**config.mk**
```make
export PLATFORM = ihp-sg13g2
export DESIGN_NAME = alu_writeback_unit
export DESIGN_NICKNAME = d
export VERILOG_FILES = /design/src/rtl/alu_pkg.sv /design/src/rtl/wb_sync_fifo.sv /design/src/rtl/alu_writeback_unit.sv
export SDC_FILE = /design/constraint.sdc
export NUM_CORES = 1
export LEC_CHECK = 0
export ABC_AREA = 0
export CORE_UTILIZATION = 50
export CTS_BUF_LIST = sg13g2_buf_8 sg13g2_buf_16
export CTS_CLUSTER_SIZE = 7
export DETAILED_ROUTE_END_ITERATION = 8
export DONT_BUFFER_PORTS = 1
export HOLD_SLACK_MARGIN = 0.03
export PLACE_DENSITY = 0.68
export SLEW_MARGIN = 20
export SYNTH_ARGS = -nofsm -noshare
export SYNTH_HDL_FRONTEND = slang
export SYNTH_SLANG_ARGS = --single-unit
```
**constraint.sdc**
```tcl
create_clock -name alu_clk -period 1.75 [get_ports alu_clk]
set_clock_uncertainty 0.2 [all_clocks]
set_input_delay 0.0875 -clock alu_clk [delete_from_list [all_inputs] [get_ports alu_clk]]
set_output_delay 0.0875 -clock alu_clk [all_outputs]
set_load 0.03 [all_outputs]
```
**src/rtl/alu_pkg.sv**
```systemverilog
// Shared condition-code and flag definitions for the ALU writeback path.
// cond_pass() evaluates an ARM-style condition against a {V,Z,C,N} flag vector.
package alu_pkg;

  localparam logic [3:0] COND_EQ = 4'd0;
  localparam logic [3:0] COND_NE = 4'd1;
  localparam logic [3:0] COND_CS = 4'd2;
  localparam logic [3:0] COND_CC = 4'd3;
  localparam logic [3:0] COND_MI = 4'd4;
  localparam logic [3:0] COND_PL = 4'd5;
  localparam logic [3:0] COND_VS = 4'd6;
  localparam logic [3:0] COND_VC = 4'd7;
  localparam logic [3:0] COND_HI = 4'd8;
  localparam logic [3:0] COND_LS = 4'd9;
  localparam logic [3:0] COND_GE = 4'd10;
  localparam logic [3:0] COND_LT = 4'd11;
  localparam logic [3:0] COND_GT = 4'd12;
  localparam logic [3:0] COND_LE = 4'd13;
  localparam logic [3:0] COND_AL = 4'd14;
  localparam logic [3:0] COND_NV = 4'd15;

  localparam int FLG_N = 0;
  localparam int FLG_C = 1;
  localparam int FLG_Z = 2;
  localparam int FLG_V = 3;

  function automatic logic cond_pass(input logic [3:0] cond, input logic [3:0] flags);
    logic n, c, z, v;
    n = flags[FLG_N];
    c = flags[FLG_C];
    z = flags[FLG_Z];
    v = flags[FLG_V];
    case (cond)
      COND_EQ: return z;
      COND_NE: return !z;
      COND_CS: return c;
      COND_CC: return !c;
      COND_MI: return n;
      COND_PL: return !n;
      COND_VS: return v;
      COND_VC: return !v;
      COND_HI: return c & !z;
      COND_LS: return !c | z;
      COND_GE: return n == v;
      COND_LT: return n != v;
      COND_GT: return !z & (n == v);
      COND_LE: return z | (n != v);
      COND_AL: return 1'b1;
      default: return 1'b0;
    endcase
  endfunction

endpackage

```
**src/rtl/wb_sync_fifo.sv**
```systemverilog
// Small synchronous FIFO; a push is visible at the head one edge later.
// The head output holds the last popped entry while the FIFO is empty.
module wb_sync_fifo #(
  parameter int W     = 37,
  parameter int DEPTH = 2
) (
  input  logic         clk,
  input  logic         rst_n,
  input  logic         push_i,
  input  logic [W-1:0] push_dat_i,
  input  logic         pop_i,
  output logic [W-1:0] head_dat_o,
  output logic         full_o,
  output logic         empty_o
);

  localparam int PW = $clog2(DEPTH);
  localparam int CW = $clog2(DEPTH) + 1;

  logic [W-1:0]  mem_q [DEPTH];
  logic [W-1:0]  last_q;
  logic [PW-1:0] wr_ptr_q, rd_ptr_q;
  logic [CW-1:0] count_q, count_d;
  logic          do_push, do_pop;

  assign full_o  = (count_q == CW'(DEPTH));
  assign empty_o = (count_q == '0);
  assign do_push = push_i & ~full_o;
  assign do_pop  = pop_i & ~empty_o;

  always_comb begin
    count_d = count_q;
    if (do_push && !do_pop) count_d = count_q + CW'(1);
    else if (do_pop && !do_push) count_d = count_q - CW'(1);
  end

  // Pointers wrap naturally because DEPTH is a power of two.
  always_ff @(posedge clk) begin
    if (!rst_n) begin
      for (int i = 0; i < DEPTH; i++) mem_q[i] <= '0;
      last_q   <= '0;
      wr_ptr_q <= '0;
      rd_ptr_q <= '0;
      count_q  <= '0;
    end else begin
      if (do_push) begin
        mem_q[wr_ptr_q] <= push_dat_i;
        wr_ptr_q        <= wr_ptr_q + PW'(1);
      end
      if (do_pop) begin
        last_q   <= mem_q[rd_ptr_q];
        rd_ptr_q <= rd_ptr_q + PW'(1);
      end
      count_q <= count_d;
    end
  end

  assign head_dat_o = empty_o ? last_q : mem_q[rd_ptr_q];

endmodule

```
**src/rtl/alu_writeback_unit.sv**
```systemverilog
// Conditional-execution gate and flag register between the ALU and register-file write port.
// Passing writes reach the FIFO head one edge after accept; in_ready drops only on a full FIFO.
module alu_writeback_unit #(
  parameter int DATA_W = 32,
  parameter int ADDR_W = 5,
  parameter int DEPTH  = 2,
  parameter int CNT_W  = 16
) (
  input  logic              alu_clk,
  input  logic              alu_rst_n,
  input  logic              in_valid,
  output logic              in_ready,
  input  logic [DATA_W-1:0] in_rslt,
  input  logic [3:0]        in_checks,
  input  logic [ADDR_W-1:0] in_rd,
  input  logic [3:0]        in_cond,
  input  logic              in_set_flags,
  input  logic              in_wr_en,
  output logic              wb_valid,
  input  logic              wb_ready,
  output logic [DATA_W-1:0] wb_data,
  output logic [ADDR_W-1:0] wb_addr,
  output logic [3:0]        flags_q,
  output logic [CNT_W-1:0]  drop_cnt
);

  import alu_pkg::*;

  logic                     accept, pass, push, pop;
  logic                     fifo_full, fifo_empty;
  logic [3:0]               flags_d;
  logic [CNT_W-1:0]         drop_cnt_q, drop_cnt_d;
  logic [ADDR_W+DATA_W-1:0] head_dat;

  assign in_ready = alu_rst_n & ~fifo_full;
  assign accept   = in_valid & in_ready;
  assign pass     = cond_pass(in_cond, flags_q);
  assign push     = accept & pass & in_wr_en;
  assign pop      = wb_valid & wb_ready;

  always_comb begin
    flags_d    = flags_q;
    drop_cnt_d = drop_cnt_q;
    if (accept) begin
      if (pass) begin
        if (in_set_flags) flags_d = in_checks;
      end else if (drop_cnt_q != '1) begin
        drop_cnt_d = drop_cnt_q + CNT_W'(1);
      end
    end
  end

  always_ff @(posedge alu_clk) begin
    if (!alu_rst_n) begin
      flags_q    <= '0;
      drop_cnt_q <= '0;
    end else begin
      flags_q    <= flags_d;
      drop_cnt_q <= drop_cnt_d;
    end
  end

  wb_sync_fifo #(
    .W     (ADDR_W + DATA_W),
    .DEPTH (DEPTH)
  ) u_fifo (
    .clk        (alu_clk),
    .rst_n      (alu_rst_n),
    .push_i     (push),
    .push_dat_i ({in_rd, in_rslt}),
    .pop_i      (pop),
    .head_dat_o (head_dat),
    .full_o     (fifo_full),
    .empty_o    (fifo_empty)
  );

  assign wb_valid = ~fifo_empty;
  assign wb_addr  = head_dat[ADDR_W+DATA_W-1:DATA_W];
  assign wb_data  = head_dat[DATA_W-1:0];
  assign drop_cnt = drop_cnt_q;

endmodule
```
After elaboration in Yosys (flattened, before gate mapping)
Memory sizes are Yosys's and may differ from the RTL's. A register that Yosys moved wholly into a read port is not among the register bits.
Index checks and enable logic that the tools add are counted.
Word-level totals
  word-level logic and storage cells: 71
  flip-flop bits (word level): 61
  input port bits: 51
  RAM bits: 74
  output and inout port bits: 59
  memories: 1
Memory list
  u_fifo.mem_q: words 2, bits a word 37, rd ports 1, clocked after memory_dff 1, wr ports 2, line wb_sync_fifo.sv:20  | logic [W-1:0] mem_q [DEPTH];
Operators by class
  muxes and demuxes: 13
  equality and inequality tests: 18
  bitwise gates (word level): 14
  reductions and logical operators: 14
  add/sub/neg operators: 5
Operators by type and width (count)
  37-bit 2-to-1 mux: 2
  37-bit OR reduction: 1
  4-bit == test, second input constant: 7
  16-bit by 1-bit adder with 16-bit output, second input constant: 1
  4-bit by 3-bit == test with 1-bit output, second input constant: 4
  16-bit inequality test, second input constant: 1
  1-bit case mux with 15 select lines: 1
  1-bit AND: 9
  4-bit by 2-bit == test with 1-bit output, second input constant: 2
  1-bit 2-to-1 mux: 8
  1-bit logical NOT: 6
  3-bit AND reduction: 2
  4-bit by 1-bit == test with 1-bit output, second input constant: 1
  4-bit logical NOT: 1
  2-bit 2-to-1 mux: 2
  1-bit NOT: 3
  1-bit adder, second input constant: 2
  2-bit by 1-bit adder with 2-bit output, second input constant: 1
  2-bit == test, second input constant: 1
  1-bit logical AND: 2
  2-bit logical NOT: 1
  1-bit bitwise OR: 2
  2-bit nonzero test: 1
  2-bit by 1-bit subtractor with 2-bit output, second input constant: 1
  other kinds (2): 2

Depth between registers and ports, before layout
Gate-level depths: netlist (run 1).
  depth after elaboration: 12
  gate-level depth with buffers: 11
  mapped depth without buffers: 6

By module
Synthesis (run 1) repeated with hierarchy kept, for this count alone.
Unflattened totals
  cell total of the unflattened synthesis: 704
  area total of the unflattened synthesis: 13624.3 um2
By module, submodules not included
  wb_sync_fifo: cells each 557, times used 1, area each 11354.5 um2, seq. area each 5682.7 um2
  alu_writeback_unit: cells each 147, times used 1, area each 2269.8 um2, seq. area each 979.8 um2

Worst setup path after synthesis (run 1)
Ideal clock, no wire load.
  path type: reg-to-reg
  start point: register flags_q[0]
  end point: memory u_fifo.mem_q[1][10]
  path slack: 0.081 ns
  required time: 1.428 ns
  library setup time: 0.122 ns
  arrival time: 1.347 ns
  stages on the path, launching flop included: 10
  period minus slack after synthesis: 1.669 ns
  buffers on the path: 3
  cells stage by stage: dfrbpq_1 -> xor2_1 -> mux2_1 -> or4_1 -> nand4_1 -> buf_4 -> and3_1 -> buf_8 -> buf_8 -> mux2_1
RTL lines
  from (decl): line alu_writeback_unit.sv:23  | output logic [3:0] flags_q,
  from (signal assigned): line alu_writeback_unit.sv:58  | flags_q <= flags_d;
  to (decl): line wb_sync_fifo.sv:20

==> results of run 1 <==
-- flip-flops by register name (all words and copies together), names as in the netlist, named ones only --
| register | cells |
|---|---|
| u_fifo.wr_ptr_q | 1 |
| u_fifo.count_q | 2 |
| u_fifo.last_q | 37 |
| flags_q | 4 |
| u_fifo.mem_q | 74 |
| drop_cnt | 16 |
| u_fifo.rd_ptr_q | 1 |
-- layer usage --
layer   up-vias  GRT usage
Metal1     3128          -
Metal2     2847     0.2668
Metal3      147     0.1435
Metal4        0  0.0003438
Metal5        -          0
-- cells by family (layout without fill, tap and decap cells) --
logic type	count (synthesis)	after routing
flops	136	136
simple gates	237	237
mux	163	163
buf+inv	68	348
other cells	1	136
xor+xnor	7	7
compound gates	60	60
-- path summary, 6_finish.rpt --
kind	from	to	slack, ps
max	flags_q[3]	u_fifo.mem_q[0][17]	30
min	in_rslt[21]	u_fifo.mem_q[0][21]	40
max reg2reg	flags_q[3]	u_fifo.mem_q[0][17]	30
min reg2reg	u_fifo.wr_ptr_q	u_fifo.wr_ptr_q	140
-- critical path: cells and delay by family, from the launching register on --
kind                   cells  cell delay [ps]
buffers and inverters      3              360
AND/OR/NAND/NOR            3              350
multiplexers               2              350
flip-flops                 1              210
AO/OA/AOI/OAI              1              140
-- cells in the mapped netlist, types with 2 or more instances --
| cell type | count |
|---|---|
| sg13g2_a21oi_1 | 49 |
| sg13g2_a221oi_1 | 2 |
| sg13g2_and2_1 | 89 |
| sg13g2_and3_1 | 5 |
| sg13g2_and4_1 | 5 |
| sg13g2_buf_1 | 40 |
| sg13g2_buf_16 | 3 |
| sg13g2_buf_2 | 3 |
| sg13g2_buf_4 | 4 |
| sg13g2_buf_8 | 5 |
| sg13g2_dfrbpq_1 | 136 |
| sg13g2_inv_1 | 12 |
| sg13g2_mux2_1 | 163 |
| sg13g2_nand2_1 | 7 |
| sg13g2_nand3_1 | 12 |
| sg13g2_nand3b_1 | 2 |
| sg13g2_nand4_1 | 7 |
| sg13g2_nor2_1 | 57 |
| sg13g2_nor3_1 | 46 |
| sg13g2_nor4_1 | 3 |
| sg13g2_o21ai_1 | 8 |
| sg13g2_xnor2_1 | 4 |
| sg13g2_xor2_1 | 3 |
-- power by group through the flow --
stage	Combinational [µW]	Clock, µW	Sequential, µW
floorplan	439	0	4410
global placement	502	0	4410
detailed placement	513	0	4420
CTS	750	3910	4380
global route	869	4080	4390
finish	809	3890	4390
-- layout by cell type (no fill, tap or decap), types with 36 or more instances in the layout --
cell                    n
sg13g2_nor3_1          41
sg13g2_mux2_1         162
sg13g2_dfrbpq_1       134
sg13g2_dlygate4sd3_1  190
sg13g2_nor2_1          56
sg13g2_buf_8           36
sg13g2_buf_1           57
sg13g2_and2_1          89
sg13g2_tiehi          136
sg13g2_a21oi_1         49
-- stage by stage --
stage | setup WS, ps | hold slack, ps | util | area [µm²] | TNS, ps
2_1_floorplan | 81.09 | -3.180 | - | 14080 | 0
3_3_place_gp | 3.207 | 0.8367 | 0.5517 | 14130 | 0
3_5_place_dp | -37.20 | 2.917 | 0.5517 | 14130 | -43.82
4_1_cts | 7.584 | -17.88 | 0.7273 | 18620 | 0
5_1_grt | -70.48 | 30.93 | 0.7401 | 18950 | -1618
6_report | 25.83 | 39.94 | 0.7401 | 18950 | 0
-- area by class of cell --
class | instances | area share
tie cells | 136 | 0.05209
flip-flops and latches | 136 | 0.3518
multi-input cells | 467 | 0.3051
clock inverters | 8 | 0.002298
clock buffers | 49 | 0.07938
repair buffers | 278 | 0.2056
inverters | 13 | 0.003830
-- what timing repair did --
action	CTS	global route
pin swaps	2	3
hold buffers	179	11
setup buffers	2	3
hold endpoints to repair	135	17
setup endpoints to repair	50	72
gates resized for setup	6	17
==> reports/results.md, run 1 <==
| Metric | Value |
|:---|:---|
| Crit path top cell by count | sg13g2_mux2_1 |
| Fraction of layout cells with a size suffix above 1 | 0.08556 |
| Slew of the pin with the lowest slew margin | 299.9 ps |
| Maximum achievable frequency | 0.5800 GHz |
| Global-route wire length before repair | 44500 µm |
| Number of clock sinks | 136 |
| Total power consumption of the routed design | 9089 µW |
| Int Power | 7501 µW |
| Placed cells | 830 |
| Vias per Instance | 5.632 |
| Violations in the final reports | max-fanout violations |
| TritonRoute pass-1 iters | 4 |
| Die outline height | 196.9 µm |
| Area overhead of the layout relative to synthesis | 44.67% |
| Class of the worst hold path | in -> reg |
| Area share of xor/xnor cells in the synthesized design | 0.007757 |
| Critical path startpoint category | flip-flop |
| Depth of the most critical reg-to-reg path | 9 |
| Logic gate share of total power | 0.089 |
| Highest routed metal layer | Metal4 |
| Share of synthesized area spent on multiplexers | 0.2258 |
| Total overflow reported by the global router | 0 |
| Predominant post-synthesis flop cell | sg13g2_dfrbpq_1 |
| Share of the clock period used by the worst path after layout | 0.9852 |
| Wire length on Metal2 | 16630 µm |
| Post-synthesis compound-gate area fraction | 0.04252 |
| Worst EP required | 1800 ps |
| Maximum clock path buffer count | 3 |
| I/O pin cnt | 110 |
| ANT nets after route | 0 |
| Area of the die | 38750 µm² |
| Initial Util | 0.5116 |
| Switching component of the power | 1587 µW |
| Type of the worst setup path | reg -> reg |
| Detailed Route Iter0 Violations | 361 |
| Combined area of the multi-input logic cells | 5781 µm² |
| Portion of total power attributed to the clock network | 0.428 |
| Unrepaired setup endpoints after global routing | yes |
| Seq. cell area | 6666 µm² |
| Largest area contributor in the netlist | sg13g2_dfrbpq_1 |
| Number of H-tree levels | 5 |
| Half-perimeter wire length after detailed placement | 17410 µm |
| Weighted congestion at the end of routability-driven global placement | 0.4862 |
| Number of instances in the synthesized netlist | 672 |
| Tapcells inserted | 0 |
| Maximum cell stage delay along the critical path | 210 ps |
| Latest clock arrival within the worst-skew pair | 370 ps |
| DRC viols | 0 |
| Total number of yosys warnings | 1 |
| Sw frac | 0.1746 |
| Maximum vdd ir drop | 15400 µV |
| Post-Synthesis Cell Area | 13100 µm² |
| Wire length on Metal3 | 11660 µm |
| Number of filler cells placed in the layout | 1013 |
| Fraction of post-synthesis cell area in the top cell type by area | 0.5087 |
| Non-filler cells in the finished layout | 1087 |
| Clock buffers created by TritonCTS | 49 |
| Horizontal extent of the die | 196.9 µm |
| Worst hold path cell count | 2 |
| Number of max-fanout violations in the final report | 1 |
| Number of placement rows | 42 |
| Detail-routed net length per standard cell | 26.81 µm |
| Critical path endpoint category | flip-flop |
| IO buf count | 0 |
| Combinational family with the most area after synthesis | multiplexers |
| Slew HR | 0.8804 |
| Sequential power share | 0.483 |
| Cells taking the most area after synthesis | sg13g2_dfrbpq_1 51%, sg13g2_mux2_1 23%, sg13g2_and2_1 6.2%, sg13g2_a21oi_1 3.4%, sg13g2_nor3_1 3.2% |
| Clock transition at the registers of the reported paths | 30 ps |
| Average size of a mapped cell | 19.49 µm² |
| Total wirelength of the detailed-routed design | 29140 µm |
| Worst Path Max Fanout | 8 |
| Number of pins with negative max-slew slack in the final report | 0 |
| Reported leakage power | 0.5992 µW |
| Period minus WS final | 1724 ps |
| Total setup violations reported at the end of the flow | 0 |
| Max Cap Violations | 0 |
| Global-route usage over all layers | 0.09919 |
| Synthesis-stage register bit count | 136 |
| Antenna cell count | 0 |
| Placeable Area | 25600 µm² |
| Chain of cells forming the critical path | nor2_2 -> mux2_1 -> o21ai_1 -> nand4_1 -> buf_1 -> nand3b_1 -> buf_8 -> buf_4 -> mux2_1 |
| Total number of vias | 6122 |
| Arrival time of the worst setup path | 1770 ps |
| Pwr per Cell Area | 479.6 nW/µm² |
| Part of the Yosys area used for sequential elements | 0.5087 |
| Final nets | 1132 |
| Routed length on Metal4 | 847 µm |
| Number of global-route vias before repair | 6351 |
| Number of antenna violations at the first check in global routing | 0 |
| TritonCTS clock tree | done |
| Maximum number of pins on one net before global-route repair | 84 |
| Fraction of the mapped netlist area in simple logic gates | 0.1611 |
| Hold Fails Final Rpt | 0 |
| Root cell of the clock tree | sg13g2_buf_8 |
| Count of unique library cells instantiated by Yosys | 30 |
| Cell type of the slowest stage on the worst timing path | sg13g2_dfrbpq_1 |
| Run status | finished, violations left |
(Power assumes the default switching activity.)
==> run 2, diff against run 1 <==
--- a/config.mk
+++ b/config.mk
@@ -7,7 +7,7 @@
 export LEC_CHECK = 0
 export ABC_AREA = 0
 export CORE_UTILIZATION = 50
-export CTS_BUF_LIST = sg13g2_buf_8 sg13g2_buf_16
+export CTS_BUF_LIST = sg13g2_buf_16
 export CTS_CLUSTER_SIZE = 7
 export DETAILED_ROUTE_END_ITERATION = 8
 export DONT_BUFFER_PORTS = 1
==> run 2 against run 1 <==
Compared with the run above: global-route usage down 0.45 points; critical path depth is the same; die area unchanged; via count fell by 7.3%; clock power increased by 40%; sequential share of layout area increased by 1.4 points; power increased by 16%; the run still ends with max-fanout violations unresolved; wire length fell by 5.8%; sequential power is essentially flat; worst hold slack gained 22 ps; first-iteration DRC count decreased by 12%; maximum frequency is 1.9% higher; highest routed layer is now Metal5.
==> reports/results.md, run 2 (synthesized netlist as in run 1, its figures left out) <==
| Metric | Value | Delta |
|:---|:---|:---|
| Run status | finished, violations left |  |
| Violations in the final reports | max-fanout violations |  |
| Worst Path Max Fanout | 8 | unchanged |
| Post-route core utilization | 0.7110 | -0.02905 |
| Global-route wire length before repair | 42240 µm | -5.1% |
| Maximum clock path buffer count | 3 | unchanged |
| TritonRoute pass-1 iters | 4 | unchanged |
| Latest clock arrival within the worst-skew pair | 290 ps | -80 ps |
| Vias per Instance | 5.646 | +0.24% |
| Antenna cell count | 0 | unchanged |
| Number of antenna violations at the first check in global routing | 0 | unchanged |
| Period minus WS final | 1693 ps | -31.42 ps |
| Number of placement rows | 42 | unchanged |
| Horizontal extent of the die | 196.9 µm | unchanged |
| Global-route usage over all layers | 0.09465 | -0.004544 |
| Startpoint of the most critical setup path | flags_q[3] |  |
| Endpoint of the most critical setup path | u_fifo.mem_q[0][6] |  |
| Maximum number of pins on one net before global-route repair | 46 | -45% |
| Slew HR | 0.8830 | +0.002632 |
| Slew of the pin with the lowest slew margin | 293.3 ps | -6.600 ps |
| Total number of vias | 5674 | -7.3% |
| DRC viols | 0 | unchanged |
| Critical path endpoint category | flip-flop |  |
| Placeable Area | 25600 µm² | unchanged |
| Pwr per Cell Area | 578.8 nW/µm² | +21% |
| Total setup violations reported at the end of the flow | 0 | unchanged |
| Combined area of the multi-input logic cells | 5753 µm² | -0.47% |
| Total wirelength of the detailed-routed design | 27440 µm | -5.8% |
| Register with the most flip-flops | u_fifo.mem_q |  |
| Area overhead of the layout relative to synthesis | 38.99% |  |
| IO buf count | 0 | unchanged |
| Clock buffers created by TritonCTS | 49 | unchanged |
| Die outline height | 196.9 µm | unchanged |
| Fraction of layout cells with a size suffix above 1 | 0.08657 | +0.001011 |
| Number of H-tree levels | 5 | unchanged |
| Number of max-fanout violations in the final report | 1 | unchanged |
| Number of clock sinks | 136 | unchanged |
| Tapcells inserted | 0 | unchanged |
| Detailed Route Iter0 Violations | 319 | -12% |
| Final nets | 1050 | -7.2% |
| Worst EP required | 1720 ps | -80 ps |
| Placed cells | 830 | unchanged |
| TritonCTS clock tree | done |  |
| Clock transition at the registers of the reported paths | 20 ps | about the same |
| Commonest non-fill, non-tap cell in the layout | sg13g2_mux2_1 |  |
| Number of flip-flops in the largest register | 74 | unchanged |
| Number of pins with negative max-slew slack in the final report | 0 | unchanged |
| Type of the worst setup path | reg -> reg |  |
| I/O pin cnt | 110 | unchanged |
| Worst R2R Start | flags_q[3] |  |
| Number of filler cells placed in the layout | 1075 | +6.1% |
| Number of global-route vias before repair | 6008 | -5.4% |
| ANT nets after route | 0 | unchanged |
| Depth of the most critical reg-to-reg path | 9 | unchanged |
| Half-perimeter wire length after detailed placement | 17410 µm | unchanged |
| Weighted congestion at the end of routability-driven global placement | 0.4862 | unchanged |
| Initial Util | 0.5116 | unchanged |
| Unrepaired setup endpoints after global routing | yes |  |
| Total Negative Setup Slacks | 0 ps | unchanged |
| FF-to-FF End | u_fifo.mem_q[0][6] |  |
| Critical path startpoint category | flip-flop |  |
| Most frequent cells in the layout | 163 x sg13g2_mux2_1, 136 x sg13g2_tiehi, 135 x sg13g2_dfrbpq_1 |  |
| Class of the worst hold path | in -> reg |  |
| Max Cap Violations | 0 | unchanged |
| Maximum vdd ir drop | 7597 µV | -51% |
| Total overflow reported by the global router | 0 | unchanged |
| Arrival time of the worst setup path | 1660 ps | -110 ps |
| Non-filler cells in the finished layout | 1005 | -7.5% |
| Seq. cell area | 6664 µm² | about the same |
| Share of the clock period used by the worst path after layout | 0.9673 | -0.01795 |
| Min Hold Slack | 61.48 ps | +21.55 ps |
| Root cell of the clock tree | sg13g2_buf_16 |  |
| Reg2Reg Setup Slack | 60 ps | +30 ps |
| Hold Fails Final Rpt | 0 | unchanged |
| Maximum achievable frequency | 0.5908 GHz | +1.9% |
| Detail-routed net length per standard cell | 27.31 µm | +1.9% |
| Reported leakage power | 0.6298 µW | +5.1% |
| Area of the die | 38750 µm² | unchanged |
[run 2: what timing repair did]
| action | in CTS | in global routing |
|---|---|---|
| hold buffers | 99 | 0 |
| endpoints found under the hold margin | 133 | 0 |
| setup endpoints to repair | 30 | 83 |
| setup buffers | 1 | 7 |
| gates resized for setup | 3 | 9 |
| pin swaps | 1 | 2 |
[run 2: worst max-delay path, stage by stage, from the launching register on]
cell             delay (ps)
sg13g2_dfrbpq_1         190
sg13g2_nor2_1            80
sg13g2_mux2_1           170
sg13g2_o21ai_1          130
sg13g2_nand4_1          180
sg13g2_buf_1            120
sg13g2_nand3b_1          60
sg13g2_buf_8            100
sg13g2_buf_2            140
sg13g2_mux2_1           190
[run 2: report_power, final]
| part | internal [µW] | switching [µW] | total (µW) |
|---|---|---|---|
| combinational | 329 | 362 | 691 |
| sequential | 4350 | 36.1 | 4390 |
| clock | 4060 | 1390 | 5450 |
| total | 8750 | 1790 | 10500 |
[run 2: per-stage QoR]
step / setup slack [ps] / power [µW] / cell area, µm²
4_1_cts: 10.42 / 10540 / 18020
3_5_place_dp: -37.20 / 4929 / 14130
2_1_floorplan: 81.09 / 4851 / 14080
5_1_grt: -41.24 / 10800 / 18210
3_3_place_gp: 3.207 / 4914 / 14130
6_report: 57.25 / 10540 / 18210
[run 2: how the worst min path moves through the flow]
| stage | from | endpoint | cells past startpoint |
|---|---|---|---|
| 2_1_floorplan | in_checks[0] | flags_q[0] | 2 |
| 3_3_place_gp | in_checks[3] | flags_q[3] | 2 |
| 3_5_place_dp | in_checks[0] | flags_q[0] | 2 |
| 4_1_cts | in_cond[2] | drop_cnt[14] | 5 |
| 5_1_grt | in_cond[3] | drop_cnt[14] | 5 |
| 6_report | in_valid | u_fifo.wr_ptr_q | 5 |
[run 2: per-layer routing]
metal | part of all wire | GRT usage | wire [µm] | up-vias
Metal1 | - | - | - | 2958
Metal3 | 0.42 | 0.1423 | 11560 | 111
Metal4 | 0.023 | 0.001260 | 640 | 3
Metal5 | 0.00033 | 0 | 9 | -
Metal2 | 0.56 | 0.2467 | 15240 | 2602
[run 2: area by class of cell]
| cell class | instances | share of cell area |
|---|---|---|
| clock buffer | 49 | 0.1221 |
| multi-input combinational | 467 | 0.3160 |
| tie | 136 | 0.05422 |
| timing repair buffer | 196 | 0.1352 |
| clock inverter | 8 | 0.002392 |
| sequential | 136 | 0.3661 |
| inverter | 13 | 0.003986 |
==> run 3, diff against run 2 <==
--- a/config.mk
+++ b/config.mk
@@ -12,8 +12,8 @@
 export DETAILED_ROUTE_END_ITERATION = 8
 export DONT_BUFFER_PORTS = 1
 export HOLD_SLACK_MARGIN = 0.03
-export PLACE_DENSITY = 0.68
-export SLEW_MARGIN = 20
+export PLACE_DENSITY = 0.79
+export SLEW_MARGIN = 10
 export SYNTH_ARGS = -nofsm -noshare
 export SYNTH_HDL_FRONTEND = slang
 export SYNTH_SLANG_ARGS = --single-unit
==> constraint.sdc (replaced) <==
create_clock -name alu_clk -period 1.65 [get_ports alu_clk]
set_clock_uncertainty 0.2 [all_clocks]
set_input_delay 0.0825 -clock alu_clk [delete_from_list [all_inputs] [get_ports alu_clk]]
set_output_delay 0.0825 -clock alu_clk [all_outputs]
set_load 0.03 [all_outputs]
==> run 3 against run 2 <==
Compared with the run above: the flow finishes with violations (max-fanout violations, negative setup slack); via count grew 7.0%; sequential power up 6.2%; sequential cell count stayed put; die area is the same; largest cell class unchanged.
==> reports/results.md, run 3 (synthesized netlist as in run 1, its figures left out) <==
| Metric | Value | Delta |
|:---|:---|:---|
| Number of placement rows | 42 | unchanged |
| Vias per Instance | 5.708 | +1.1% |
| Worst Path Max Fanout | 8 | unchanged |
| Critical path startpoint category | flip-flop |  |
| DRC viols | 0 | unchanged |
| Int Power | 9323 µW | +6.6% |
| Hold Fails Final Rpt | 0 | unchanged |
| Worst slack after detailed placement | -87.96 ps | -50.77 ps |
| Non-filler cells in the finished layout | 1064 | +5.9% |
| Arrival time of the worst setup path | 1660 ps | about the same |
| Crit path top cell by count | sg13g2_buf_2 |  |
| Reported leakage power | 0.5927 µW | -5.9% |
| Number of H-tree levels | 5 | unchanged |
| Maximum number of pins on one net before global-route repair | 84 | +83% |
| TritonRoute pass-1 iters | 4 | unchanged |
| Max Cap Violations | 0 | unchanged |
| Critical path endpoint category | flip-flop |  |
| Total wirelength of the detailed-routed design | 28790 µm | +4.9% |
| Worst EP required | 1610 ps | -110 ps |
| TritonCTS clock tree | done |  |
| Area overhead of the layout relative to synthesis | 49.00% |  |
| Post-route standard cell area excluding fillers | 19520 µm² | +7.2% |
| Switching component of the power | 1906 µW | +6.4% |
| Violations in the final reports | max-fanout violations, negative setup slack |  |
| Weighted congestion at the end of routability-driven global placement | 0.4768 | -1.9% |
| Final nets | 1108 | +5.5% |
| Logic gate share of total power | 0.070 | +0.004 |
| Maximum achievable frequency | 0.5906 GHz | about the same |
| Clock buffers created by TritonCTS | 49 | unchanged |
| Latest clock arrival within the worst-skew pair | 290 ps | about the same |
| Min Hold Slack | 70.35 ps | +8.866 ps |
| Maximum clock path buffer count | 3 | unchanged |
| Tapcells inserted | 0 | unchanged |
| Unrepaired setup endpoints after global routing | yes |  |
| Maximum vdd ir drop | 6780 µV | -11% |
| Commonest non-fill, non-tap cell in the layout | sg13g2_mux2_1 |  |
| Placed Area | 14250 µm² | +0.89% |
| Most frequent cells in the layout | 158 x sg13g2_mux2_1, 145 x sg13g2_dlygate4sd3_1, 136 x sg13g2_tiehi |  |
| Number of antenna violations at the first check in global routing | 0 | unchanged |
| Antenna cell count | 0 | unchanged |
| Detailed Route Iter0 Violations | 385 | +21% |
| Total setup violations reported at the end of the flow | 27 | +27 |
| Register with the most flip-flops | u_fifo.mem_q |  |
| Number of max-fanout violations in the final report | 1 | unchanged |
| Half-perimeter wire length after detailed placement | 16740 µm | -3.9% |
| Run status | finished, violations left |  |
| Total overflow reported by the global router | 0 | unchanged |
| Clock transition at the registers of the reported paths | 20 ps | about the same |
| Horizontal extent of the die | 196.9 µm | unchanged |
| Number of clock sinks | 136 | unchanged |
| Number of pins with negative max-slew slack in the final report | 0 | unchanged |
| Class of the worst hold path | in -> reg |  |
| Placed cells | 837 | +0.84% |
| Global-route usage over all layers | 0.09698 | +0.002335 |
| Period minus WS final | 1693 ps | +0.4591 ps |
| Sw frac | 0.1697 | -0.0002479 |
| Slew HR | 0.8951 | +0.01208 |
| Total number of vias | 6073 | +7.0% |
| Area of the die | 38750 µm² | unchanged |
| Fraction of layout cells with a size suffix above 1 | 0.1118 | +0.02527 |
| Number of flip-flops in the largest register | 74 | unchanged |
| Type of the worst setup path | reg -> reg |  |
| ANT nets after route | 0 | unchanged |
| Reg2Reg Setup Slack | -40 ps | -100 ps |
| Die outline height | 196.9 µm | unchanged |
| Number of global-route vias before repair | 6202 | +3.2% |
| I/O pin cnt | 110 | unchanged |
| Sequential power share | 0.415 | -0.002 |
| Global-route wire length before repair | 43100 µm | +2.0% |
| Maximum cell stage delay along the critical path | 190 ps | about the same |
| Root cell of the clock tree | sg13g2_buf_16 |  |
| Share of the clock period used by the worst path after layout | 1.026 | +0.05890 |
| Pwr per Cell Area | 575.4 nW/µm² | -0.59% |
| Placeable Area | 25600 µm² | unchanged |
| Detail-routed net length per standard cell | 27.06 µm | -0.90% |
| Cell type of the slowest stage on the worst timing path | sg13g2_dfrbpq_2 |  |
| Slew of the pin with the lowest slew margin | 263.0 ps | -30.29 ps |
| Crit path setup slack, layout | -43.21 ps | -100.5 ps |
| Portion of total power attributed to the clock network | 0.516 | -0.002 |
| Total power consumption of the routed design | 11230 µW | +6.6% |
| IO buf count | 0 | unchanged |
| Chain of cells forming the critical path | xor2_1 -> mux2_1 -> o21ai_1 -> nand4_1 -> buf_2 -> nand3b_1 -> buf_2 -> buf_8 -> buf_2 -> mux2_1 |  |
| Initial Util | 0.5116 | unchanged |
run 3: layout make-up:
type / count / area, µm²
Clock buffer: 49 / 2223
Clock inverter: 9 / 48.99
Inverter: 13 / 72.58
Multi-Input combinational cell: 467 / 5808
Fill cell: 924 / 6089
Timing Repair Buffer: 254 / 3709
Sequential cell: 136 / 6668
Tie cell: 136 / 987.0
run 3: worst paths after layout:
| kind | start | cells after the start | endpoint |
|---|---|---|---|
| max reg2reg | flags_q[3] | 10 | u_fifo.mem_q[0][6] |
| max | flags_q[3] | 10 | u_fifo.mem_q[0][6] |
| min reg2reg | u_fifo.last_q[13] | 2 | u_fifo.last_q[13] |
| min | alu_rst_n | 6 | u_fifo.count_q[0] |
run 3: critical path: cells and delay by family (launching register included):
kind                   cells  cell delay [ps]
buffers and inverters      4              420
multiplexers               2              310
AND/OR/NAND/NOR            2              220
flip-flops                 1              190
AO/OA/AOI/OAI              1              120
XOR/XNOR                   1              110
run 3: power groups by stage:
stage	logic, µW	clock network (µW)	registers [µW]
floorplan	467	0	4680
global route	839	5990	4660
finish	783	5790	4660
CTS	712	5810	4650
global placement	533	0	4680
detailed placement	544	0	4680
run 3: through the flow:
step | TNS, ps | utilization
5_1_grt | -5871 | 0.7622
3_3_place_gp | -6.379 | 0.5566
3_5_place_dp | -447.8 | 0.5566
6_report | -432.4 | 0.7622
4_1_cts | -0.01066 | 0.7385
2_1_floorplan | 0 | -
run 3: layer usage:
layer / wire length, µm / track usage / vias up
Metal5: 0 / 0 / -
Metal4: 825 / 0 / 0
Metal3: 10990 / 0.1345 / 152
Metal2: 16970 / 0.2687 / 2839
Metal1: - / - / 3082
run 3: what timing repair did:
item | CTS | global route
endpoints found under the setup margin | 41 | 130
hold endpoints to repair | 133 | 2
pin swaps | 1 | 11
resized for setup | 8 | 59
setup buffers | 2 | 19
hold buffers | 144 | 2
cloned | 0 | 0
